File: config.mk
export PLATFORM = ihp-sg13g2
export DESIGN_NAME = z_axil_arbiter
export DESIGN_NICKNAME = d
export VERILOG_FILES = /design/src/rtl/z_axil_pkg.sv /design/src/rtl/z_rr_arb2.sv /design/src/rtl/z_axil_arbiter.sv
export SDC_FILE = /design/constraint.sdc
export NUM_CORES = 1
export LEC_CHECK = 0
export BUFFER_PORTS_ARGS = -buffer_cell sg13g2_buf_2
export CORE_AREA = 20 20 137 140
export DETAILED_ROUTE_END_ITERATION = 10
export DIE_AREA = 0 0 157 160
export PLACE_DENSITY_LB_ADDON = 0.2
export SYNTH_ARGS = -nofsm -noshare
export SYNTH_HDL_FRONTEND = slang
export SYNTH_SLANG_ARGS = --single-unit
File: constraint.sdc
create_clock -name clk -period 1.15 [get_ports clk]
set_clock_uncertainty 0.1 [all_clocks]
set_input_delay 0.1725 -clock clk [delete_from_list [all_inputs] [get_ports clk]]
set_output_delay 0.1725 -clock clk [all_outputs]
set_load 0.005 [all_outputs]
File: src/rtl/z_axil_pkg.sv
`default_nettype none
// ============================================================================
// Module      : z_axil_pkg
// Description : Shared definitions for the two-requester AXI4-Lite arbiter:
//               FSM state encoding and AXI response codes.
// Revision    : 1.0 - initial release
// ============================================================================
package z_axil_pkg;

    // Arbiter FSM states; encoding is fixed so it can be observed in debug.
    typedef enum logic [1:0] {
        IDLE = 2'd0,
        RD   = 2'd1,
        WR   = 2'd2
    } state_t;

    // AXI response codes carried unmodified through the arbiter.
    localparam logic [1:0] c_resp_okay   = 2'b00;
    localparam logic [1:0] c_resp_slverr = 2'b10;

endpackage : z_axil_pkg
`default_nettype wire

File: src/rtl/z_rr_arb2.sv
`default_nettype none
// ============================================================================
// Module      : z_rr_arb2
// Description : Two-input round-robin picker. When both inputs request, the
//               one that was not granted last wins; a sole requester always
//               wins. Purely combinational.
// Ports       : req[1:0] - request per port
//               last     - index of the port granted most recently
//               grant    - one-hot grant (all zero when no request)
// Revision    : 1.0 - initial release
// ============================================================================
module z_rr_arb2 (
    input  logic [1:0] req,
    input  logic       last,
    output logic [1:0] grant
);

    always_comb begin
        grant = req;
        if (req == 2'b11) begin
            grant = last ? 2'b01 : 2'b10;
        end
    end

endmodule : z_rr_arb2
`default_nettype wire

File: src/rtl/z_axil_arbiter.sv
`default_nettype none
// ============================================================================
// Module      : z_axil_arbiter
// Description : Shares one AXI4-Lite slave between two requesters
//               (s0 = instruction fetch, s1 = load/store), one transaction
//               at a time. A grant is taken in IDLE and registered; the
//               granted port's channels are then wired straight through to
//               the master port until the response handshake completes.
// Ports       : clk, rst            - clock, synchronous active-high reset
//               s0_* / s1_*         - AXI4-Lite slave ports (requesters)
//               m_*                 - AXI4-Lite master port (shared memory)
// Revision    : 1.0 - initial release
// ============================================================================
module z_axil_arbiter
    import z_axil_pkg::*;
#(
    parameter int DATA_WIDTH = 32,
    parameter int ADDR_WIDTH = 32,
    parameter int STRB_WIDTH = DATA_WIDTH / 8
) (
    input  logic                  clk,
    input  logic                  rst,
    // requester 0
    input  logic [ADDR_WIDTH-1:0] s0_aw_addr,
    input  logic [2:0]            s0_aw_prot,
    input  logic                  s0_aw_valid,
    output logic                  s0_aw_ready,
    input  logic [DATA_WIDTH-1:0] s0_w_data,
    input  logic [STRB_WIDTH-1:0] s0_w_strb,
    input  logic                  s0_w_valid,
    output logic                  s0_w_ready,
    output logic [1:0]            s0_b_resp,
    output logic                  s0_b_valid,
    input  logic                  s0_b_ready,
    input  logic [ADDR_WIDTH-1:0] s0_ar_addr,
    input  logic [2:0]            s0_ar_prot,
    input  logic                  s0_ar_valid,
    output logic                  s0_ar_ready,
    output logic [DATA_WIDTH-1:0] s0_r_data,
    output logic [1:0]            s0_r_resp,
    output logic                  s0_r_valid,
    input  logic                  s0_r_ready,
    // requester 1
    input  logic [ADDR_WIDTH-1:0] s1_aw_addr,
    input  logic [2:0]            s1_aw_prot,
    input  logic                  s1_aw_valid,
    output logic                  s1_aw_ready,
    input  logic [DATA_WIDTH-1:0] s1_w_data,
    input  logic [STRB_WIDTH-1:0] s1_w_strb,
    input  logic                  s1_w_valid,
    output logic                  s1_w_ready,
    output logic [1:0]            s1_b_resp,
    output logic                  s1_b_valid,
    input  logic                  s1_b_ready,
    input  logic [ADDR_WIDTH-1:0] s1_ar_addr,
    input  logic [2:0]            s1_ar_prot,
    input  logic                  s1_ar_valid,
    output logic                  s1_ar_ready,
    output logic [DATA_WIDTH-1:0] s1_r_data,
    output logic [1:0]            s1_r_resp,
    output logic                  s1_r_valid,
    input  logic                  s1_r_ready,
    // shared memory
    output logic [ADDR_WIDTH-1:0] m_aw_addr,
    output logic [2:0]            m_aw_prot,
    output logic                  m_aw_valid,
    input  logic                  m_aw_ready,
    output logic [DATA_WIDTH-1:0] m_w_data,
    output logic [STRB_WIDTH-1:0] m_w_strb,
    output logic                  m_w_valid,
    input  logic                  m_w_ready,
    input  logic [1:0]            m_b_resp,
    input  logic                  m_b_valid,
    output logic                  m_b_ready,
    output logic [ADDR_WIDTH-1:0] m_ar_addr,
    output logic [2:0]            m_ar_prot,
    output logic                  m_ar_valid,
    input  logic                  m_ar_ready,
    input  logic [DATA_WIDTH-1:0] m_r_data,
    input  logic [1:0]            m_r_resp,
    input  logic                  m_r_valid,
    output logic                  m_r_ready
);

    state_t      r_state;
    logic        r_gnt;      // granted port index, valid in RD/WR
    logic        r_last;     // port granted by the last completed transaction
    logic [1:0]  w_req;
    logic [1:0]  w_grant;
    logic        w_win_aw;
    logic        w_rd;
    logic        w_wr;
    logic        w_done;

    // Selected (granted) requester's request-side signals
    logic [ADDR_WIDTH-1:0] w_aw_addr;
    logic [2:0]            w_aw_prot;
    logic                  w_aw_valid;
    logic [DATA_WIDTH-1:0] w_w_data;
    logic [STRB_WIDTH-1:0] w_w_strb;
    logic                  w_w_valid;
    logic                  w_b_ready;
    logic [ADDR_WIDTH-1:0] w_ar_addr;
    logic [2:0]            w_ar_prot;
    logic                  w_ar_valid;
    logic                  w_r_ready;

    // ------------------------------------------------------------------
    // Arbitration
    // ------------------------------------------------------------------
    assign w_req = {s1_ar_valid | s1_aw_valid, s0_ar_valid | s0_aw_valid};

    z_rr_arb2 u_rr_arb2 (
        .req   (w_req),
        .last  (r_last),
        .grant (w_grant)
    );

    // Writes beat reads inside the winning port.
    assign w_win_aw = w_grant[1] ? s1_aw_valid : s0_aw_valid;

    assign w_rd   = (r_state == RD);
    assign w_wr   = (r_state == WR);
    assign w_done = (w_rd & m_r_valid & m_r_ready) | (w_wr & m_b_valid & m_b_ready);

    always_ff @(posedge clk) begin
        if (rst) begin
            r_state <= IDLE;
            r_gnt   <= 1'b0;
            r_last  <= 1'b1;     // s0 wins the first tie after reset
        end else begin
            case (r_state)
                IDLE: begin
                    if (|w_req) begin
                        r_gnt   <= w_grant[1];
                        r_state <= w_win_aw ? WR : RD;
                    end
                end
                RD, WR: begin
                    if (w_done) begin
                        r_state <= IDLE;
                        r_last  <= r_gnt;
                    end
                end
                default: r_state <= IDLE;
            endcase
        end
    end

    // ------------------------------------------------------------------
    // Requester -> memory path (selected by registered grant)
    // ------------------------------------------------------------------
    always_comb begin
        w_aw_addr  = r_gnt ? s1_aw_addr  : s0_aw_addr;
        w_aw_prot  = r_gnt ? s1_aw_prot  : s0_aw_prot;
        w_aw_valid = r_gnt ? s1_aw_valid : s0_aw_valid;
        w_w_data   = r_gnt ? s1_w_data   : s0_w_data;
        w_w_strb   = r_gnt ? s1_w_strb   : s0_w_strb;
        w_w_valid  = r_gnt ? s1_w_valid  : s0_w_valid;
        w_b_ready  = r_gnt ? s1_b_ready  : s0_b_ready;
        w_ar_addr  = r_gnt ? s1_ar_addr  : s0_ar_addr;
        w_ar_prot  = r_gnt ? s1_ar_prot  : s0_ar_prot;
        w_ar_valid = r_gnt ? s1_ar_valid : s0_ar_valid;
        w_r_ready  = r_gnt ? s1_r_ready  : s0_r_ready;
    end

    // Only the channels of the active operation reach the memory; the rest
    // are held at zero so the memory never sees a stray request.
    always_comb begin
        m_aw_addr  = w_wr ? w_aw_addr : '0;
        m_aw_prot  = w_wr ? w_aw_prot : '0;
        m_aw_valid = w_wr & w_aw_valid;
        m_w_data   = w_wr ? w_w_data  : '0;
        m_w_strb   = w_wr ? w_w_strb  : '0;
        m_w_valid  = w_wr & w_w_valid;
        m_b_ready  = w_wr & w_b_ready;
        m_ar_addr  = w_rd ? w_ar_addr : '0;
        m_ar_prot  = w_rd ? w_ar_prot : '0;
        m_ar_valid = w_rd & w_ar_valid;
        m_r_ready  = w_rd & w_r_ready;
    end

    // ------------------------------------------------------------------
    // Memory -> requester path; the non-granted port sees all zeros
    // ------------------------------------------------------------------
    always_comb begin
        s0_aw_ready = 1'b0;
        s0_w_ready  = 1'b0;
        s0_b_valid  = 1'b0;
        s0_b_resp   = '0;
        s0_ar_ready = 1'b0;
        s0_r_valid  = 1'b0;
        s0_r_data   = '0;
        s0_r_resp   = '0;
        s1_aw_ready = 1'b0;
        s1_w_ready  = 1'b0;
        s1_b_valid  = 1'b0;
        s1_b_resp   = '0;
        s1_ar_ready = 1'b0;
        s1_r_valid  = 1'b0;
        s1_r_data   = '0;
        s1_r_resp   = '0;
        if (w_wr) begin
            if (r_gnt) begin
                s1_aw_ready = m_aw_ready;
                s1_w_ready  = m_w_ready;
                s1_b_valid  = m_b_valid;
                s1_b_resp   = m_b_resp;
            end else begin
                s0_aw_ready = m_aw_ready;
                s0_w_ready  = m_w_ready;
                s0_b_valid  = m_b_valid;
                s0_b_resp   = m_b_resp;
            end
        end
        if (w_rd) begin
            if (r_gnt) begin
                s1_ar_ready = m_ar_ready;
                s1_r_valid  = m_r_valid;
                s1_r_data   = m_r_data;
                s1_r_resp   = m_r_resp;
            end else begin
                s0_ar_ready = m_ar_ready;
                s0_r_valid  = m_r_valid;
                s0_r_data   = m_r_data;
                s0_r_resp   = m_r_resp;
            end
        end
    end

endmodule : z_axil_arbiter
`default_nettype wire

==> run_results.csv, run 1 <==
group,metric,value,unit
outcome,status,"finished, violations left",
outcome,violations,"negative setup slack",
clock_network,path_clk_slew,0.03,ns
worst_setup_path,reg2reg_from,"r_gnt",
timing,period_share,121,%
placement,dp_slack,-0.225,ns
timing,slew_headroom,93.1,%
placement,hpwl,24800,um
logic_synthesis,yosys-stat-area,0.00365,mm2
floorplan,pin_count,458,
pwr,max-vdd-ir-drop,3.35,mV
layout,diodes,0,
logic_synthesis,synth_cell_type_count,23,
routing,first_pass_iters,4,
routing,drc_errors,0,
worst_setup_path,reg2reg_slack,0.08,ns
logic_synthesis,ys_ff_latch,4,
logic_synthesis,ys_top_cells_by_count,"inv_1 (111), a22oi_1 (110), and2_1 (86)",
placement,place_congestion,0.690,
clock_network,cts_sinks,4,
clock_network,numCtsBuffers,3,
worst_setup_path,arrival,1.12,ns
logic_synthesis,syn_inst,377,
timing,grt_setup_unrepaired,"yes",
worst_setup_path,reg2reg_depth,6,
global_route,grt_pass1_vias,4306,
timing,drv_slew,0,
clock_network,clockRootBuffer,"buf_4",
logic_synthesis,avgSynthCellArea,9.69,um2
logic_synthesis,synthesis.area,0.00365,mm2
placement,dpl-instance-area,0.00803,mm2
routing,num_vias,4751,
floorplan,tap_cells,0,
logic_synthesis,synthFlopType,"dfrbpq_1",
floorplan,rows,31,
layout,drive_gt1_share,60.6,%
timing,setup_slack,-0.242,ns
min_path,holdPathStages,2,
clock_network,clk_latency,0.15,ns
worst_setup_path,cp.required,0.88,ns
global_route,grtUsageTotal,13.6,%
floorplan,start_util,26.7,%
logic_synthesis,yosys.area.top_type_share,32.7,%
floorplan,die_y,160,um
run,cap_violations,0,
clock_network,cts_hold_buf,0,
layout,nNetsFinal,1168,
layout,area_growth,163,%
global_route,grt_max_degree,9,
global_route,gr-total-overflow,0,
worst_setup_path,crit_start,"r_state[0]",
routing,ant_nets,0,
timing,drv_fanout,0,
routing,drt_wl_total,29600,um
floorplan,die-area,0.0251,mm2
layout,fin_area,0.00960,mm2
worst_setup_path,path_class,"reg2out",
worst_setup_path,critPathMaxFanout,6,
floorplan,dieWidth,157,um
routing,viasPerCell,5.27,
worst_setup_path,startpoint_type,"flop",
logic_synthesis,ys_seq_area_share,5.37,%
global_route,grt_pass1_wl,36600,um
clock_network,cts.path.max_buffers,2,
timing,tightest_slew,0.173,ns
placement,port-buffer-count,457,
min_path,hp-class,"in2reg",
worst_setup_path,r2r_end,"r_state[0]",
logic_synthesis,synth.area.top_cells,"a22oi_1 (33%), and2_1 (21%), inv_1 (17%)",
layout,fillCellCount,652,
timing,fmax,0.719,GHz
pwr,leakagePower,0.385,uW
clock_network,htreeDepth,1,
timing,hold_viol_final,0,
logic_synthesis,yosys.area.top_type,"a22oi_1",
logic_synthesis,ys_warn_count,1,
clock_network,tritoncts,"done",
routing,dr.first_iter.drc_count,299,
logic_synthesis,synth.most_common_cell,"inv_1",
pwr,cellPowerDensity,238,mW/mm2
routing,wl_per_cell,32.9,um
min_path,holdPathEnd,"r_gnt",
timing,setup_viol,191,
floorplan,core_area,0.0137,mm2
placement,placed_cells,872,
global_route,antenna_found_initial,0,
layout,fin_cells,901,
layout,fin_util,70.3,%
min_path,hold_start,"rst",
worst_setup_path,end_kind,"output pin",
timing,layout_min_cycle_time,1.39,ns
## power breakdown
| group | switching (uW) | internal [uW] | total, uW |
|---|---|---|---|
| Sequential | 10.3 | 208 | 218 |
| Clock | 36.5 | 94.5 | 131 |
| Combinational | 744 | 1200 | 1940 |
| Total | 791 | 1500 | 2290 |
## registers in the layout (all words and copies together), names as in the netlist
name     flops
r_gnt        1
r_last       1
r_state      2
## layout make-up
type	instances	area (um2)	area share (%)
inverter	111	604	6.29
timing repair buffer	553	6420	66.9
clock buffer	3	43.5	0.454
multi-input combinational	226	2300	24.0
sequential	4	200	2.08
tie	4	29.0	0.302
## layer usage
| metal | vias to the layer above | wire, um | global-route usage (%) |
|---|---|---|---|
| Metal3 | 235 | 14100 | 23.4 |
| Metal2 | 2233 | 14000 | 31.3 |
| Metal4 | 4 | 1500 | 0.394 |
| Metal1 | 2279 | - | - |
| Metal5 | - | 8 | 0 |
## per-stage QoR
| step | setup TNS [ns] | hold WS [ns] | power [uW] |
|---|---|---|---|
| after global routing | -45.00 | 0.0712 | 2400 |
| after CTS | -31.04 | 0.0674 | 2030 |
| after detailed placement | -9.05 | 0.232 | 1640 |
| final | -33.27 | 0.0683 | 2290 |
| after global placement | -3.81 | 0.230 | 1610 |
| after floorplan | 0 | 0.128 | 826 |
## cells in the final DEF, fill, tap and decap left out, types with 2 or more instances in the layout
| cell | instances |
|---|---|
| mux2_2 | 2 |
| buf_1 | 21 |
| dfrbpq_1 | 2 |
| buf_2 | 469 |
| and2_1 | 84 |
| buf_8 | 33 |
| nand3_1 | 2 |
| buf_16 | 26 |
| inv_1 | 111 |
| dfrbpq_2 | 2 |
| a22oi_1 | 110 |
| tiehi | 4 |
| a21oi_1 | 2 |
| and2_2 | 2 |
| o21ai_1 | 3 |
| nand2_1 | 2 |
| nor2_1 | 4 |
| a21o_1 | 2 |
| nor3_1 | 2 |
| nor2b_2 | 4 |
| buf_4 | 7 |
## how the worst max path moves through the flow
stage	end	slack, ns	depth (start not counted)
6_report	m_w_data[0]	-0.24	8
5_1_grt	m_w_data[0]	-0.31	8
4_1_cts	m_w_data[5]	-0.21	8
3_5_place_dp	s0_r_data[6]	-0.22	8
3_3_place_gp	m_w_data[13]	-0.08	7
2_1_floorplan	m_w_data[19]	0.07	7
## worst max-delay path: stages, from the launching register on
cell	delay, ns
dfrbpq_1	0.17
buf_2	0.08
nor2b_2	0.06
nor2b_2	0.21
buf_8	0.14
buf_2	0.10
a22oi_1	0.08
inv_1	0.04
buf_2	0.08
## cells by family (layout without fill, tap and decap cells)
family | after synthesis | in the layout | share of synthesized area [%]
other | 1 | 4 | 0.199
AOI/OAI and AO/OA | 117 | 117 | 34.6
muxes | 2 | 2 | 1.09
buffers and inverters | 146 | 667 | 31.6
DFF | 4 | 4 | 5.37
and+or+nand+nor | 107 | 107 | 27.1
## timing repair
| item | CTS | global route |
|---|---|---|
| gates resized for setup | 93 | 42 |
| gates cloned | 0 | 0 |
| setup endpoints to repair | 191 | 194 |
| setup buffers | 14 | 20 |
| pin swaps | 79 | 85 |
(Power assumes the default switching activity.)
==> inputs of run 2 (changes only) <==
--- a/config.mk
+++ b/config.mk
@@ -9,6 +9,7 @@
 export CORE_AREA = 20 20 137 140
 export DETAILED_ROUTE_END_ITERATION = 10
 export DIE_AREA = 0 0 157 160
+export GPL_TIMING_DRIVEN = 0
 export PLACE_DENSITY_LB_ADDON = 0.2
 export SYNTH_ARGS = -nofsm -noshare
 export SYNTH_HDL_FRONTEND = slang
==> run_results.csv, run 2 (synthesis gave the netlist of run 1 again) <==
group,metric,value,unit
outcome,status,"finished, violations left",
outcome,violations,"negative setup slack",
clock_network,htreeDepth,1,
routing,viasPerCell,5.40,
routing,drc_errors,0,
layout,drive_gt1_share,61.4,%
placement,place_congestion,0.685,
global_route,grt_pass1_vias,4394,
pwr,max-vdd-ir-drop,4.75,mV
clock_network,path_clk_slew,0.03,ns
timing,slew_headroom,93.3,%
timing,setup_viol,191,
layout,nNetsFinal,1163,
routing,ant_nets,0,
pwr,p_int,1620,uW
floorplan,rows,31,
clock_network,tritoncts,"done",
global_route,grtUsageTotal,14.2,%
placement,placed_cells,869,
clock_network,clk_latency,0.15,ns
timing,tightest_slew,0.169,ns
placement,port-buffer-count,457,
worst_setup_path,cp_slowest_cell,"dfrbpq_2",
worst_setup_path,crit_chain,"buf_8 > nor2b_2 > nor2b_2 > buf_16 > buf_16 > buf_16 > a22oi_1 > inv_1 > buf_2",
layout,diodes,0,
layout,largest_reg_flops,2,
timing,hold_viol_final,0,
routing,dr.first_iter.drc_count,284,
worst_setup_path,path_class,"reg2out",
worst_setup_path,critPathBufInv,6,
global_route,metal2_usage,33.2,%
layout,fillCellCount,628,
pwr,pwr-share-clk,5.4,%
layout,final_cell_mix,"buf_2 (464), inv_1 (111), a22oi_1 (110)",
routing,first_pass_iters,4,
worst_setup_path,critPathMostFrequentCell,"buf_16",
worst_setup_path,end_kind,"output pin",
clock_network,numCtsBuffers,3,
pwr,p_sw,814,uW
global_route,grt.busiest_layer,"Metal2",
placement,hpwl,25200,um
pwr,comb_power_share,85.7,%
routing,wl_per_cell,33.2,um
min_path,hp-class,"in2reg",
floorplan,core_area,0.0137,mm2
global_route,gr-total-overflow,0,
timing,fmax,0.700,GHz
floorplan,tap_cells,0,
global_route,grt_max_degree,9,
run,cap_violations,0,
worst_setup_path,startpoint_type,"flop",
clock_network,cts.path.max_buffers,2,
clock_network,clockRootBuffer,"buf_4",
global_route,use_metal4,0.716,%
timing,layout_min_cycle_time,1.43,ns
floorplan,pin_count,458,
floorplan,dieWidth,157,um
floorplan,die_y,160,um
routing,num_vias,4835,
pwr,leakagePower,0.373,uW
layout,final_common_cell,"buf_2",
timing,grt_setup_unrepaired,"yes",
layout,biggestRegsByFlops,"r_state x2, r_gnt x1, r_last x1",
floorplan,die-area,0.0251,mm2
pwr,switching_share,33.4,%
floorplan,start_util,26.7,%
layout,area_growth,176,%
global_route,antenna_found_initial,0,
layout,largest_register,"r_state",
layout,fin_cells,896,
worst_setup_path,critPathMaxFanout,8,
worst_setup_path,critPathTopFamily,"buffers and inverters",
pwr,power_frac_seq,8.9,%
placement,dp_slack,-0.568,ns
global_route,grt_util_metal3,23.7,%
clock_network,cts_sinks,4,
timing,setup_slack,-0.279,ns
worst_setup_path,cp.required,0.88,ns
timing,drv_fanout,0,
global_route,grt_pass1_wl,38300,um
routing,drt_wl_total,29800,um
pwr,cellPowerDensity,242,mW/mm2
timing,drv_slew,0,
clock_network,cts_hold_buf,0,
worst_setup_path,arrival,1.16,ns
worst_setup_path,critPathMaxStageDelay,0.19,ns
timing,period_share,124,%
run 2: changes by cell type in the layout (fill, tap and decap cells not counted):
cell	before	now
buf_8	33	31
buf_1	21	12
buf_16	26	41
buf_4	7	3
buf_2	469	464
run 2: what timing repair did:
item	CTS	global route
setup buffers	26	10
setup endpoints to repair	191	195
pin swaps	70	96
gates resized for setup	149	27
run 2: metal layers:
layer	share of wire (%)	wire length, um
Metal4	6.7	1990
Metal3	47	14100
Metal2	46	13600
Metal5	0.18	53
run 2: path summary, 6_finish.rpt:
kind	start	end	slack [ns]	cells after the start
max	r_state[1]	m_ar_prot[1]	-0.28	9
min	rst	r_gnt	0.08	2
max reg2reg	r_state[1]	r_state[0]	0.06	6
min reg2reg	r_gnt	r_gnt	0.33	3
run 2: area by class of cell:
| type | count | area (um2) | share of cell area [%] |
|---|---|---|---|
| tie | 4 | 29.0 | 0.288 |
| timing repair buffer | 516 | 5760 | 57.2 |
| buffer | 32 | 1120 | 11.2 |
| multi-input combinational | 226 | 2300 | 22.9 |
| clock buffer | 3 | 43.5 | 0.433 |
| inverter | 111 | 604 | 6.00 |
| sequential | 4 | 200 | 1.98 |
run 2: stage by stage:
stage	instance area, um2	util [%]	total power [uW]	setup TNS [ns]	hold WS (ns)
after CTS	9650	70.6	2310	-39.78	0.0822
after global routing	10100	73.6	2560	-47.39	0.101
after floorplan	3670	-	826	0	0.128
after detailed placement	8050	58.9	1680	-65.96	0.247
after global placement	7820	57.2	1600	-8.36	0.230
final	10100	73.6	2440	-38.48	0.0773
run 2: power by group through the flow:
stage / sequential, uW / clock [uW] / combinational [uW]
after global placement: 218 / 0 / 1390
after CTS: 217 / 133 / 1960
after detailed placement: 218 / 0 / 1460
final: 217 / 132 / 2090
after global routing: 217 / 142 / 2200
after floorplan: 216 / 0 / 610
run 2: worst reg2reg max path: cells and delay by family (launching register included):
kind                   cells  stage delay [ns]
DFF                        1             0.19
AOI/OAI and AO/OA          1             0.10
buffers and inverters      2             0.17
and+or+nand+nor            3             0.41
==> inputs of run 3 (changes only) <==
==> constraint.sdc (replaced) <==
create_clock -name clk -period 1.15 [get_ports clk]
set_clock_uncertainty 0.1 [all_clocks]
set_input_delay 0.1725 -clock clk [delete_from_list [all_inputs] [get_ports clk]]
set_output_delay 0.1725 -clock clk [all_outputs]
set_load 0.1 [all_outputs]
==> run_results.csv, run 3 <==
group,metric,value,unit
clock_network,post_cts_resized,644,
clock_network,numCtsBuffers,3,
logic_synthesis,ys_seq_area_share,5.37,%
logic_synthesis,synth_cell_type_count,23,
floorplan,dieWidth,157,um
floorplan,die_y,160,um
outcome,failing_step,"clock tree synthesis (4_1_cts)",
logic_synthesis,avgSynthCellArea,9.69,um2
floorplan,pin_count,458,
logic_synthesis,synth.area.top_cells,"a22oi_1 (33%), and2_1 (21%), inv_1 (17%)",
placement,place_congestion,0.680,
logic_synthesis,synthFlopType,"dfrbpq_1",
clock_network,post-cts-setup-buffers,12,
logic_synthesis,synth.most_common_cell,"inv_1",
logic_synthesis,yosys.area.top_type,"a22oi_1",
logic_synthesis,ys_top_cells_by_count,"inv_1 (111), a22oi_1 (110), and2_1 (86)",
clock_network,cts_hold_buf,0,
outcome,stop_error,"[ERROR DPL-0038] Utilization greater than 100%, impossible to legalize",
logic_synthesis,syn_inst,377,
floorplan,start_util,26.7,%
logic_synthesis,yosys.area.top_type_share,32.7,%
placement,port-buffer-count,457,
clock_network,clockRootBuffer,"buf_4",
logic_synthesis,ys_warn_count,1,
logic_synthesis,synthesis.area,0.00365,mm2
clock_network,htreeDepth,1,
placement,dpl-instance-area,0.00885,mm2
placement,placed_cells,869,
floorplan,rows,31,
logic_synthesis,yosys-stat-area,0.00365,mm2
clock_network,cts.path.max_buffers,2,
clock_network,cts_sinks,4,
placement,hpwl,24800,um
outcome,status,"stopped before the end",
logic_synthesis,ys_ff_latch,4,
[run 3: through the flow]
stage          setup WS [ns]  TNS, ns  hold slack, ns
2_1_floorplan        -0.0363   -0.529           0.128
3_3_place_gp          -0.267   -33.62           0.215
3_5_place_dp          -0.704   -84.68           0.225
[run 3: cells by family after synthesis]
family,synth area share [%]
other,0.199
buffers and inverters,31.6
flip-flops,5.37
multiplexers,1.09
AO/OA/AOI/OAI,34.6
AND/OR/NAND/NOR,27.1
==> inputs of run 4 (changes only) <==
--- a/config.mk
+++ b/config.mk
@@ -6,11 +6,11 @@
 export NUM_CORES = 1
 export LEC_CHECK = 0
 export BUFFER_PORTS_ARGS = -buffer_cell sg13g2_buf_2
-export CORE_AREA = 20 20 137 140
+export CORE_MARGIN = 20
+export CORE_UTILIZATION = 20
 export DETAILED_ROUTE_END_ITERATION = 10
-export DIE_AREA = 0 0 157 160
 export GPL_TIMING_DRIVEN = 0
-export PLACE_DENSITY_LB_ADDON = 0.2
+export PLACE_DENSITY_LB_ADDON = 0.15
 export SYNTH_ARGS = -nofsm -noshare
 export SYNTH_HDL_FRONTEND = slang
 export SYNTH_SLANG_ARGS = --single-unit
==> run_results.csv, run 4 (synthesis gave the netlist of run 1 again) <==
group,metric,value,unit
worst_setup_path,startpoint_type,"flop",
worst_setup_path,critPathMaxFanout,8,
global_route,grtUsageTotal,16.0,%
global_route,use_metal4,1.48,%
routing,dr.first_iter.drc_count,641,
layout,fin_util,93.0,%
layout,biggestRegsByFlops,"r_state x2, r_gnt x1, r_last x1",
global_route,grt_pass1_wl,51400,um
min_path,hp-class,"in2reg",
routing,drt_wl_total,43600,um
worst_setup_path,cp.required,0.88,ns
routing,first_pass_iters,5,
global_route,grt_util_metal3,21.1,%
timing,slew_headroom,91.2,%
placement,place_congestion,0.656,
floorplan,die_y,175,um
global_route,gr-total-overflow,0,
timing,tightest_slew,0.221,ns
layout,nNetsFinal,1178,
routing,drc_errors,0,
floorplan,rows,35,
clock_network,numCtsBuffers,3,
timing,period_share,133,%
timing,fmax,0.653,GHz
layout,area_growth,354,%
worst_setup_path,end_kind,"output pin",
clock_network,tritoncts,"done",
worst_setup_path,reg2reg_depth,7,
layout,regArea,200,um2
worst_setup_path,reg2reg_from,"r_state[0]",
floorplan,core_area,0.0178,mm2
clock_network,path_clk_slew,0.03,ns
worst_setup_path,reg2reg_slack,-0.04,ns
timing,drv_fanout,0,
routing,metal4_length,4450,um
floorplan,tap_cells,0,
timing,grt_setup_unrepaired,"yes",
layout,drive_gt1_share,82.0,%
global_route,metal2_usage,44.5,%
routing,wl_metal2,23400,um
global_route,antenna_found_initial,0,
timing,layout_min_cycle_time,1.53,ns
routing,ant_nets,0,
floorplan,start_util,20.5,%
routing,num_vias,5586,
layout,fin_cells,911,
global_route,grt.busiest_layer,"Metal2",
placement,dp_slack,-0.731,ns
clock_network,cts_sinks,4,
routing,wl_per_cell,47.8,um
layout,diodes,0,
min_path,holdPathStages,2,
clock_network,cts_hold_buf,0,
pwr,leakagePower,0.502,uW
placement,port-buffer-count,457,
timing,setup_viol,194,
clock_network,htreeDepth,1,
timing,hold_ws,0.0765,ns
pwr,max-vdd-ir-drop,7.55,mV
timing,hold_viol_final,0,
layout,final_cell_mix,"buf_2 (270), buf_16 (170), a22oi_1 (110)",
global_route,grt_max_degree,9,
layout,fillCellCount,309,
floorplan,pin_count,458,
timing,fin_tns_setup,-56.17,ns
layout,largest_reg_flops,2,
routing,route.metal3.wl,15700,um
floorplan,die-area,0.0307,mm2
global_route,grt_pass1_vias,5108,
worst_setup_path,path_class,"reg2out",
routing,viasPerCell,6.13,
floorplan,dieWidth,175,um
worst_setup_path,arrival,1.26,ns
layout,final_common_cell,"buf_2",
placement,placed_cells,869,
clock_network,clockRootBuffer,"buf_4",
outcome,status,"finished, violations left",
timing,drv_slew,0,
outcome,violations,"negative setup slack",
layout,multi_input_area,0.00245,mm2
clock_network,clk_latency,0.16,ns
timing,setup_slack,-0.382,ns
run,cap_violations,0,
placement,hpwl,24700,um
pwr,cellPowerDensity,370,mW/mm2
min_path,hold_start,"rst",
worst_setup_path,r2r_end,"r_last",
clock_network,cts.path.max_buffers,2,
layout,largest_register,"r_state",
min_path,holdPathEnd,"r_gnt",
## run 4: how the worst max path moves through the flow
stage	startpoint	endpoint	depth (start not counted)
finish	r_state[0]	m_ar_addr[3]	9
global route	r_state[1]	m_w_data[20]	10
CTS	r_state[1]	m_w_data[24]	10
detailed placement	r_state[0]	m_ar_addr[30]	9
global placement	r_state[0]	m_ar_prot[0]	7
floorplan	r_state[1]	m_w_data[19]	7
## run 4: layer usage
metal / up-vias / share of wire [%]
Metal5: - / 0.055
Metal4: 6 / 10
Metal3: 477 / 36
Metal2: 2797 / 54
Metal1: 2306 / -
## run 4: area by class of cell
cell class / count / share of cell area [%]
inverters: 111 / 6.98
tie cells: 4 / 0.175
flip-flops and latches: 4 / 1.20
multi-input cells: 226 / 14.8
clock buffers: 3 / 0.262
plain buffers: 29 / 6.00
repair buffers: 534 / 70.6
## run 4: where the power goes
group	internal, uW	switching, uW	total, uW
clock network	94.8	44.8	140
logic	2810	2980	5790
registers	208	8.23	216
total	3120	3030	6150
## run 4: timing repair
| item | 4_1_cts | 5_1_grt |
|---|---|---|
| endpoints found under the setup margin | 193 | 193 |
| setup buffers | 18 | 37 |
| endpoints found under the hold margin | 0 | 0 |
| resized for setup | 639 | 57 |
| cloned | 0 | 0 |
| pin swaps | 105 | 40 |
## run 4: worst max-delay path: stages (launching register included)
cell and delay (ns):
dfrbpq_2 0.20, nor2b_2 0.13, nor2b_2 0.14, buf_8 0.09
buf_16 0.09, buf_16 0.08, buf_16 0.07, a22oi_1 0.12
inv_4 0.07, buf_16 0.10
## run 4: metrics by stage
stage                     power [uW]  instance area [um2]
after floorplan                 2750                 4470
after global placement          3540                 8620
after detailed placement        3610                 8850
after CTS                       5710                15600
after global routing            6270                16600
final                           6150                16600
